`src/rtl/cordic_lut_loader_if.sv`:
```
// cordic_lut_loader_if: word-stream input and LUT write-port bundle of the CORDIC table loader
interface cordic_lut_loader_if #(
   parameter int ADDR_W = 6,
   parameter int DATA_W = 48,
   parameter int IN_W   = 16
);
   logic              start;
   logic [IN_W-1:0]   in_data;
   logic              in_valid;
   logic              in_ready;
   logic              lut_wen;
   logic [ADDR_W-1:0] lut_index;
   logic [DATA_W-1:0] lut_data;
   logic              core_rst_n;
   logic              busy;
   logic              done;
   modport master (
      input  start, in_data, in_valid,
      output in_ready, lut_wen, lut_index, lut_data, core_rst_n, busy, done
   );
   modport slave (
      output start, in_data, in_valid,
      input  in_ready, lut_wen, lut_index, lut_data, core_rst_n, busy, done
   );
endinterface

```
`src/rtl/cordic_lut_loader.sv`:
```
// cordic_lut_loader: packs a word stream into LUT entries and writes the whole CORDIC table with the core held in reset
module cordic_lut_loader #(
   parameter int ADDR_W     = 6,
   parameter int DATA_W     = 48,
   parameter int IN_W       = 16,
   parameter int RST_CYCLES = 2
) (
   input logic                 clk,
   input logic                 reset,
   cordic_lut_loader_if.master lut_if
);
   localparam int WPE = DATA_W / IN_W;
   localparam int WW  = WPE > 1 ? $clog2(WPE) : 1;
   localparam int RW  = RST_CYCLES > 1 ? $clog2(RST_CYCLES) : 1;
   typedef enum logic [1:0] {IDLE, FILL, WRITE, RELEASE} state_t;
   state_t            state_q, state_d;
   logic [WW-1:0]     word_cnt_q, word_cnt_d;
   logic [ADDR_W-1:0] entry_cnt_q, entry_cnt_d;
   logic [RW-1:0]     rel_cnt_q, rel_cnt_d;
   logic [DATA_W-1:0] asm_q, asm_d;
   logic [ADDR_W-1:0] lut_index_q, lut_index_d;
   logic [DATA_W-1:0] lut_data_q, lut_data_d;
   logic              in_ready_q, lut_wen_q, core_rst_n_q, busy_q, done_q;
   logic              accept, last_word;
   logic [DATA_W-1:0] shifted;
   assign accept    = lut_if.in_valid & in_ready_q;
   assign last_word = word_cnt_q == WW'(WPE - 1);
   // first word of an entry ends up in the most significant slot
   assign shifted   = (asm_q << IN_W) | DATA_W'(lut_if.in_data);
   always_comb begin
      state_d     = state_q;
      word_cnt_d  = word_cnt_q;
      entry_cnt_d = entry_cnt_q;
      rel_cnt_d   = rel_cnt_q;
      asm_d       = asm_q;
      lut_index_d = lut_index_q;
      lut_data_d  = lut_data_q;
      case (state_q)
         IDLE: if (lut_if.start) begin
            state_d     = FILL;
            word_cnt_d  = '0;
            entry_cnt_d = '0;
         end
         FILL: if (accept) begin
            asm_d      = shifted;
            word_cnt_d = last_word ? '0 : word_cnt_q + 1'b1;
            if (last_word) begin
               state_d     = WRITE;
               lut_index_d = entry_cnt_q;
               lut_data_d  = shifted;
            end
         end
         WRITE: begin
            state_d     = entry_cnt_q == '1 ? RELEASE : FILL;
            entry_cnt_d = entry_cnt_q == '1 ? entry_cnt_q : entry_cnt_q + 1'b1;
            rel_cnt_d   = '0;
         end
         RELEASE: begin
            rel_cnt_d = rel_cnt_q + 1'b1;
            state_d   = rel_cnt_q == RW'(RST_CYCLES - 1) ? IDLE : RELEASE;
         end
         default: state_d = IDLE;
      endcase
   end
   always_ff @(posedge clk) begin
      if (reset) begin
         state_q      <= IDLE;
         word_cnt_q   <= '0;
         entry_cnt_q  <= '0;
         rel_cnt_q    <= '0;
         asm_q        <= '0;
         lut_index_q  <= '0;
         lut_data_q   <= '0;
         in_ready_q   <= 1'b0;
         lut_wen_q    <= 1'b1;
         core_rst_n_q <= 1'b1;
         busy_q       <= 1'b0;
         done_q       <= 1'b0;
      end else begin
         state_q      <= state_d;
         word_cnt_q   <= word_cnt_d;
         entry_cnt_q  <= entry_cnt_d;
         rel_cnt_q    <= rel_cnt_d;
         asm_q        <= asm_d;
         lut_index_q  <= lut_index_d;
         lut_data_q   <= lut_data_d;
         in_ready_q   <= state_d == FILL;
         lut_wen_q    <= state_d != WRITE;
         core_rst_n_q <= state_d == IDLE;
         busy_q       <= state_d != IDLE;
         done_q       <= state_q == RELEASE && state_d == IDLE;
      end
   end
   assign lut_if.in_ready   = in_ready_q;
   assign lut_if.lut_wen    = lut_wen_q;
   assign lut_if.lut_index  = lut_index_q;
   assign lut_if.lut_data   = lut_data_q;
   assign lut_if.core_rst_n = core_rst_n_q;
   assign lut_if.busy       = busy_q;
   assign lut_if.done       = done_q;
endmodule
```
`src/flat_wrapper.sv`:
```
// flat-port wrapper written by rule: the top's interface ports become plain ports
module cordic_lut_loader_flat 
#(
   parameter int ADDR_W     = 6,
   parameter int DATA_W     = 48,
   parameter int IN_W       = 16,
   parameter int RST_CYCLES = 2
)
  (clk, reset, lut_if_start, lut_if_in_data, lut_if_in_valid, lut_if_in_ready, lut_if_lut_wen, lut_if_lut_index, lut_if_lut_data, lut_if_core_rst_n, lut_if_busy, lut_if_done);
  cordic_lut_loader_if #(.ADDR_W(ADDR_W), .DATA_W(DATA_W), .IN_W(IN_W)) lut_if_i ();
  input logic clk;
  input logic reset;
  input wire logic [$bits(lut_if_i.start)-1:0] lut_if_start;
  input wire logic [$bits(lut_if_i.in_data)-1:0] lut_if_in_data;
  input wire logic [$bits(lut_if_i.in_valid)-1:0] lut_if_in_valid;
  output wire logic [$bits(lut_if_i.in_ready)-1:0] lut_if_in_ready;
  output wire logic [$bits(lut_if_i.lut_wen)-1:0] lut_if_lut_wen;
  output wire logic [$bits(lut_if_i.lut_index)-1:0] lut_if_lut_index;
  output wire logic [$bits(lut_if_i.lut_data)-1:0] lut_if_lut_data;
  output wire logic [$bits(lut_if_i.core_rst_n)-1:0] lut_if_core_rst_n;
  output wire logic [$bits(lut_if_i.busy)-1:0] lut_if_busy;
  output wire logic [$bits(lut_if_i.done)-1:0] lut_if_done;
  assign lut_if_i.start = lut_if_start;
  assign lut_if_i.in_data = lut_if_in_data;
  assign lut_if_i.in_valid = lut_if_in_valid;
  assign lut_if_in_ready = lut_if_i.in_ready;
  assign lut_if_lut_wen = lut_if_i.lut_wen;
  assign lut_if_lut_index = lut_if_i.lut_index;
  assign lut_if_lut_data = lut_if_i.lut_data;
  assign lut_if_core_rst_n = lut_if_i.core_rst_n;
  assign lut_if_busy = lut_if_i.busy;
  assign lut_if_done = lut_if_i.done;
  cordic_lut_loader #(.ADDR_W(ADDR_W), .DATA_W(DATA_W), .IN_W(IN_W), .RST_CYCLES(RST_CYCLES)) u_core (.clk(clk), .reset(reset), .lut_if(lut_if_i));
endmodule
```
`config.mk`:
```
export PLATFORM = ihp-sg13g2
export DESIGN_NAME = cordic_lut_loader_flat
export DESIGN_NICKNAME = d
export VERILOG_FILES = /design/src/rtl/cordic_lut_loader_if.sv /design/src/rtl/cordic_lut_loader.sv /design/src/flat_wrapper.sv
export SDC_FILE = /design/constraint.sdc
export NUM_CORES = 1
export LEC_CHECK = 0
export ABC_CLOCK_PERIOD_IN_PS = 1000
export BUFFER_PORTS_ARGS = -buffer_cell sg13g2_buf_2
export CELL_PAD_IN_SITES_DETAIL_PLACEMENT = 0
export CELL_PAD_IN_SITES_GLOBAL_PLACEMENT = 1
export CORE_MARGIN = 20
export CORE_UTILIZATION = 42
export DETAILED_ROUTE_END_ITERATION = 10
export PLACE_DENSITY_LB_ADDON = 0.1
export SYNTH_ARGS = -nofsm -noshare
export SYNTH_HDL_FRONTEND = slang
export SYNTH_SLANG_ARGS = --single-unit
```
`constraint.sdc`:
```
create_clock -name clk -period 1 [get_ports clk]
set_clock_uncertainty 0.05 [all_clocks]
set_input_delay 0.2 -clock clk [delete_from_list [all_inputs] [get_ports clk]]
set_output_delay 0.2 -clock clk [all_outputs]
set_load 0.1 [all_outputs]
```
# Word level (Yosys, flattened, before mapping)
# Index checks and enable logic that the tools add are counted.
# word_totals
regBits,102
out_inout_bits,59
# op_classes
mux,14
eq_ne,10
add_sub_neg,3
n_bitwise,2
n_reduce_logical,11
# op_table
op,count
$or 48x16->48,1
$mux 2,8
$mux 6,2
$pmux 6 s2,1
$reduce_and 3->1,3
$pmux 2 s4,1
$reduce_bool 2->1,4
$add 6x1->6 const B,1
$eq 2x2->1 const B,3
$eq 6x6->1 const B,1
$ne 2x2->1 const B,3
$eq 2x1->1 const B,2
$logic_not 2->1,2
$pmux 2 s2,1
$add 2x1->2 const B,1
$ne 2x1->1 const B,1
$pmux 1 s2,1
$reduce_and 2->1,1
$add 1x1->1 const B,1
$and 1x1->1,1
$logic_and 1x1->1,1

# Longest topological paths before layout
# Gate-level depths: netlist (run 1).
# depth
depth_word,6
ltp_mapped,7

# Worst setup path before layout (run 1)
# No wires, ideal clock.
# synth_timing
kind,flip-flop to flip-flop
startpoint,register u_core.in_ready_q (netlist: u_core.lut_if.in_ready)
endpoint,register u_core.lut_data_q[16] (netlist: u_core.lut_if.lut_data[16])
period_less_slack_ns,1.305
stages_incl_launch_ff,8
slack_ns,-0.305
arrival_ns,1.127
path_buffers,3
required_ns,0.822
setup_time_ns,0.128
cell_sequence,dfrbpq_1 and2_1 buf_2 and3_1 buf_8 buf_16 nand2_2 a21oi_2
# synth_between
elab_chain_len,2
# synth_rtl
element,line,source
"start, declared",cordic_lut_loader.sv:23,"logic in_ready_q, lut_wen_q, core_rst_n_q, busy_q, done_q;"
"start signal, assigned",cordic_lut_loader.sv:74,in_ready_q <= 1'b0;
"start signal, assigned",cordic_lut_loader.sv:87,in_ready_q <= state_d == FILL;
$and 1x1->1,cordic_lut_loader.sv:26,assign accept = lut_if.in_valid & in_ready_q;
$reduce_and 3->1 (no line),--,
"end signal, assigned",cordic_lut_loader.sv:86,lut_data_q <= lut_data_d;
"end, declared",cordic_lut_loader.sv:22,"logic [DATA_W-1:0] lut_data_q, lut_data_d;"
# No other way between the ends.
# A chain may end at the register's enable or synchronous reset.

# Worst setup path in the final report (run 1)
# layout_timing
startpoint,register u_core.state_q[0]
endpoint,register u_core.lut_data_q[25] (netlist: u_core.lut_if.lut_data[25])
# layout_between
elab_chain_len,2
# layout_rtl
element,line,source
"start, declared",cordic_lut_loader.sv:16,"state_t state_q, state_d;"
"start signal, assigned",cordic_lut_loader.sv:80,state_q <= state_d;
$eq 2x1->1,cordic_lut_loader.sv:38,case (state_q)
$reduce_and 3->1 (no line),--,
# No other way between the ends.

==> qor.txt, run 1 <==
status = finished with violations
failing checks = max-fanout violations, negative setup slack
Worst-Margin Slew = 235 ps
Post-CTS Hold Fix Bufs = 0
vias = 3611
initial core utilization = 0.434
# nets final = 747
number of buffers created by CTS = 17
WHS = 34.1 ps
FILL cells = 1045
core footprint = 20100 µm²
worst skew pair latency = 290 ps
share of cells above drive strength 1 = 0.431
Hold Path Class = in2reg
Crit path max-delay family = simple AND/OR/NAND/NOR gates
number of global-route vias before repair = 3992
Post-Layout Cell Count = 735
die span in y = 184 µm
commonest cells in the netlist = nand2_1, dfrbpq_1, nand2_2, a21oi_2, a21oi_1
Max Cap Violations = 0
clk sink count = 102
Finished Cell Area = 12300 µm²
VDD IR-drop max = 24400 µV
Post-Route WL = 15900 µm
ant diodes = 0
drt initial violations = 96
final hold viol count = 0
Crit path depth = 6
worst rel slew slack = 0.906
first-pass GRT wire length = 24900 µm
Tap Cells = 0
syn_area_per_cell = 18.9 µm²
CTS root buf = buf_8
P&R area growth vs syn = 41.5%
buffers added on ports = 78
Worst Hold Depth = 3
DR pass1 iterations = 4
dpl hpwl = 12500 µm
All-Layer GR Usage = 0.0650
max-fanout violation count = 1
die area = 33900 µm²
Die Width = 184 µm
Sequential cell area = 5000 µm²
synthesized instance count = 461
Synth Register Bits = 102
Synth area leaders = dfrbpq_1, nand2_1, a21oi_2
main flop type after synthesis = dfrbpq_1
Max Clk Rate = 999 MHz
CP max stage cell = dfrbpq_2
DR DRC count = 0
GP Congestion = 0.520
Vias/cell = 4.91
CP peak stage delay = 190 ps
Startpoint Class = register
Reg clk slew, reported paths = 30 ps
crit path kind = reg2reg
CTS tree = done
Slew Limit Fails = 0
drt wl/cell = 21.7 µm
CP required = 1120 ps
crit path max fanout = 8
antenna violations before repair = 0
Period Utilization, post-route = 1.00
crit-path cells = nor2b_2 -> and3_2 -> buf_8 -> buf_1 -> nand2_2 -> a21oi_2
remaining global-route overflow = 0
Ports = 79
mapped cell area = 8710 µm²
minimum clock period = 1000 ps
Post-Place Cells = 689
Post-DRT Antenna Nets = 0
count leader, synth = nand2_1
R2R cell count = 6
Multi-input gate area = 3310 µm²
Seq/Total Area, Yosys = 0.574
critical path arrival = 1120 ps
dpl cell area = 10700 µm²
setup violators final = 1
Rows = 37
Critical Path End Type = register
RSZ-0062 raised after global routing = yes
Yosys cell types = 30
buffers and inverters on the worst path = 2
Leakage = 576 nW
largest net degree at the start of global routing = 17
Synth warnings = 1
Setup TNS = -1.41 ps
dominant cell type by area after synthesis = dfrbpq_1
H-tree levels = 4
Final WS setup = -1.41 ps
top cell type's share of synthesized area = 0.574
PD cells = 773 nW/µm²
Clock Path Buffers = 2
[metal layers]
layer / wire length, µm / track usage / share of wire / vias to the layer above
Metal2: 8190 / 0.147 / 0.51 / 1563
Metal3: 7680 / 0.116 / 0.48 / 14
Metal5: 0 / 0 / 0 / -
Metal1: - / - / - / 2034
Metal4: 80 / 0 / 0.0050 / 0
[what timing repair did]
| item | CTS | global route |
|---|---|---|
| setup buffers | 4 | 15 |
| gates resized for setup | 16 | 89 |
| setup endpoints to repair | 85 | 103 |
| pin swaps | 5 | 25 |
[stage by stage]
step	total power, mW	util	worst slack, ps
final	9.53	0.614	-1.41
after CTS	9.58	0.578	0.534
after global routing	9.79	0.614	-44.9
after global placement	5.89	0.533	-117
after detailed placement	5.90	0.533	-115
after floorplan	5.77	-	-141
[final timing paths]
check / start / end / slack [ps]
hold / removal: lut_if_in_data[13] / u_core.asm_q[13]$_SDFFE_PP0P_ / 30
setup reg to reg: u_core.state_q[0]$_SDFF_PP0_ / u_core.lut_if.lut_data[25]$_SDFFE_PP0P_ / -1
setup / recovery: u_core.state_q[0]$_SDFF_PP0_ / u_core.lut_if.lut_data[25]$_SDFFE_PP0P_ / -1
hold reg to reg: u_core.lut_if.lut_data[39]$_SDFFE_PP0P_ / u_core.lut_if.lut_data[39]$_SDFFE_PP0P_ / 240
[cell usage in the layout (no fill, tap or decap), drive strengths merged, types with 4 or more instances in the layout]
cell | Yosys | final
a21oi | 97 | 97
and2 | 4 | 4
buf | 33 | 196
dfrbpq | 102 | 102
inv | 5 | 15
nand2 | 177 | 177
nand2b | 8 | 8
nand3 | 8 | 8
nor2 | 5 | 5
nor2b | 5 | 5
tiehi | 1 | 102
[kinds of logic (layout without fill, tap and decap cells)]
group | Yosys count | count (layout) | share of synthesized area
flops | 102 | 102 | 0.574
buf+inv | 38 | 211 | 0.0712
other cells | 1 | 102 | 0.000833
simple gates | 216 | 216 | 0.212
xor+xnor | 1 | 1 | 0.00167
mux | 1 | 1 | 0.00208
compound gates | 102 | 102 | 0.139
[worst min-delay path, stage by stage]
cell and delay (ps):
buf_2 70, nand2_2 30, a21oi_1 40
[registers in the layout (all words and copies together), names as in the netlist]
signal	cells
u_core.asm_q	32
u_core.lut_if.lut_data	48
u_core.lut_if.lut_wen	1
u_core.rel_cnt_q	1
u_core.lut_if.done	1
u_core.lut_if.busy	1
u_core.lut_if.in_ready	1
u_core.word_cnt_q	2
u_core.lut_if.core_rst_n	1
u_core.entry_cnt_q	6
u_core.lut_if.lut_index	6
u_core.state_q	2
[cell type report]
class,count,share of cell area
clock buffers,17,0.0608
clock inverters,10,0.00442
inverters,5,0.00221
multi-input cells,320,0.268
flip-flops and latches,102,0.406
tie cells,102,0.0600
repair buffers,179,0.198
[power breakdown]
| group | switching, mW | total (mW) | internal, mW |
|---|---|---|---|
| sequential | 0.0115 | 5.56 | 5.54 |
| combinational | 0.201 | 0.324 | 0.123 |
| clock | 1.22 | 3.65 | 2.42 |
No activity file was read; power rests on OpenSTA's default activity.
==> run 2, diff against run 1 <==
ABC_CLOCK_PERIOD_IN_PS = 1040   (was 1000)
CORE_UTILIZATION = 45   (was 42)
CTS_BUF_LIST = sg13g2_buf_8   (was default)
SETUP_SLACK_MARGIN = 0.05   (was default)
clock period = 1.04 ns   (was 1 ns; I/O delays follow)
==> qor.txt, run 2 (synthesis gave the netlist of run 1 again) <==
worst skew pair latency = 230 ps (-60 ps)
ant diodes = 0 (unchanged)
crit path max fanout = 8 (unchanged)
H-tree levels = 4 (unchanged)
# nets final = 734 (-1.7%)
initial core utilization = 0.462 (+0.0275)
drt wl/cell = 22.0 µm (+1.4%)
Hold Path Class = in2reg
die area = 32100 µm² (-5.2%)
total power = 7.80 mW (-18%)
buffers added on ports = 78 (unchanged)
Startpoint Class = register
Final WS setup = 40.8 ps (+42.2 ps)
minimum clock period = 999 ps (-2.18 ps)
FILL cells = 1012 (-3.2%)
dpl hpwl = 12600 µm (+0.54%)
setup violators final = 0 (-1)
Slew Limit Fails = 0 (unchanged)
largest net degree at the start of global routing = 17 (unchanged)
number of global-route vias before repair = 4020 (+0.70%)
Leakage = 527 nW (-8.4%)
final hold viol count = 0 (unchanged)
vias = 3616 (+0.14%)
RSZ-0062 raised after global routing = yes
Max Clk Rate = 1000 MHz (+0.22%)
Post-Route WL = 15900 µm (-0.36%)
die span in y = 179 µm (-2.7%)
Post-Place Cells = 684 (-0.73%)
Post-Layout Cell Count = 722 (-1.8%)
CTS tree = done
max-fanout violation count = 1 (unchanged)
VDD IR-drop max = 11700 µV (-52%)
Post-DRT Antenna Nets = 0 (unchanged)
worst rel slew slack = 0.905 (-0.00123)
remaining global-route overflow = 0 (unchanged)
CTS root buf = buf_8
share of cells above drive strength 1 = 0.428 (-0.00331)
Clock Path Buffers = 2 (unchanged)
Vias/cell = 5.01 (+1.9%)
crit path kind = reg2reg
critical path arrival = 1050 ps (-70 ps)
P&R area growth vs syn = 32.9%
Tap Cells = 0 (unchanged)
number of buffers created by CTS = 17 (unchanged)
Max Cap Violations = 0 (unchanged)
max FFs per register = 48 (unchanged)
All-Layer GR Usage = 0.0696 (+0.00458)
DR DRC count = 0 (unchanged)
pre-CTS WS = -70.7 ps (+44.4 ps)
most frequent cells in the layout = tiehi, dfrbpq_1, buf_2
CP required = 1090 ps (-30 ps)
core footprint = 18900 µm² (-6.0%)
Post-CTS Hold Fix Bufs = 0 (unchanged)
failing checks = max-fanout violations
clk sink count = 102 (unchanged)
drt initial violations = 78 (-19%)
Period Utilization, post-route = 0.961 (-0.0406)
Die Width = 179 µm (-2.7%)
PD cells = 674 nW/µm² (-13%)
Ports = 79 (unchanged)
Worst-Margin Slew = 238 ps (+3.07 ps)
status = finished with violations
leading cell type in the layout, fill and taps excluded = tiehi
Critical Path End Type = register
antenna violations before repair = 0 (unchanged)
Rows = 36 (-2.7%)
DR pass1 iterations = 4 (unchanged)
first-pass GRT wire length = 25100 µm (+0.61%)
WHS = 105 ps (+71.0 ps)
final core occ = 0.613 (-0.000984)
Reg clk slew, reported paths = 30 ps (about the same)
GP Congestion = 0.527 (+1.3%)
-- run 2: cell count changes in the layout (fill, tap and decap cells not counted), sizes merged --
cell and change:
buf -13
-- run 2: critical path, stage by stage, from the launching register on --
cell and delay (ps):
dfrbpq_2 190, nor2b_2 120, and3_2 180, buf_8 110, buf_16 80, nand2_1 50
a21oi_1 80
-- run 2: through the flow --
step	instance area, µm²	setup TNS [ps]
after floorplan	9600	-6060
after global placement	10600	-2860
after detailed placement	10600	-2940
after CTS	11200	0
after global routing	11600	-776
final	11600	0
-- run 2: layout make-up --
type,instances,area [µm²],share of cell area
Multi-Input combinational cell,320,3320,0.287
Clock inverter,10,54.4,0.00470
Timing Repair Buffer,166,2030,0.176
Tie cell,102,740,0.0639
Inverter,5,27.2,0.00235
Sequential cell,102,5000,0.432
Clock buffer,17,401,0.0346
-- run 2: worst paths after layout --
path,slack (ps),end,from,cells past startpoint
setup / recovery,40,u_core.lut_if.lut_index[2]$_SDFFE_PP0P_,u_core.state_q[0]$_SDFF_PP0_,6
hold / removal,110,u_core.lut_if.lut_data[6]$_SDFFE_PP0P_,lut_if_in_data[6],3
setup reg to reg,40,u_core.lut_if.lut_index[2]$_SDFFE_PP0P_,u_core.state_q[0]$_SDFF_PP0_,6
hold reg to reg,250,u_core.lut_if.lut_data[43]$_SDFFE_PP0P_,u_core.asm_q[27]$_SDFFE_PP0P_,2
-- run 2: metal layers --
layer,wire length (µm),part of all wire,GRT usage
Metal5,0,0,0
Metal3,7730,0.49,0.124
Metal2,8110,0.51,0.157
Metal4,54,0.0034,0
-- run 2: where the power goes --
group / internal [mW] / switching, mW / total (mW)
Clock: 1.22 / 0.953 / 2.17
Combinational: 0.0942 / 0.191 / 0.285
Sequential: 5.33 / 0.0112 / 5.34
Total: 6.64 / 1.16 / 7.80
-- run 2: repair_timing --
item	4_1_cts	5_1_grt
endpoints found under the hold margin	0	0
resized for setup	20	53
setup buffers	4	7
pin swaps	3	6
setup endpoints to repair	81	98
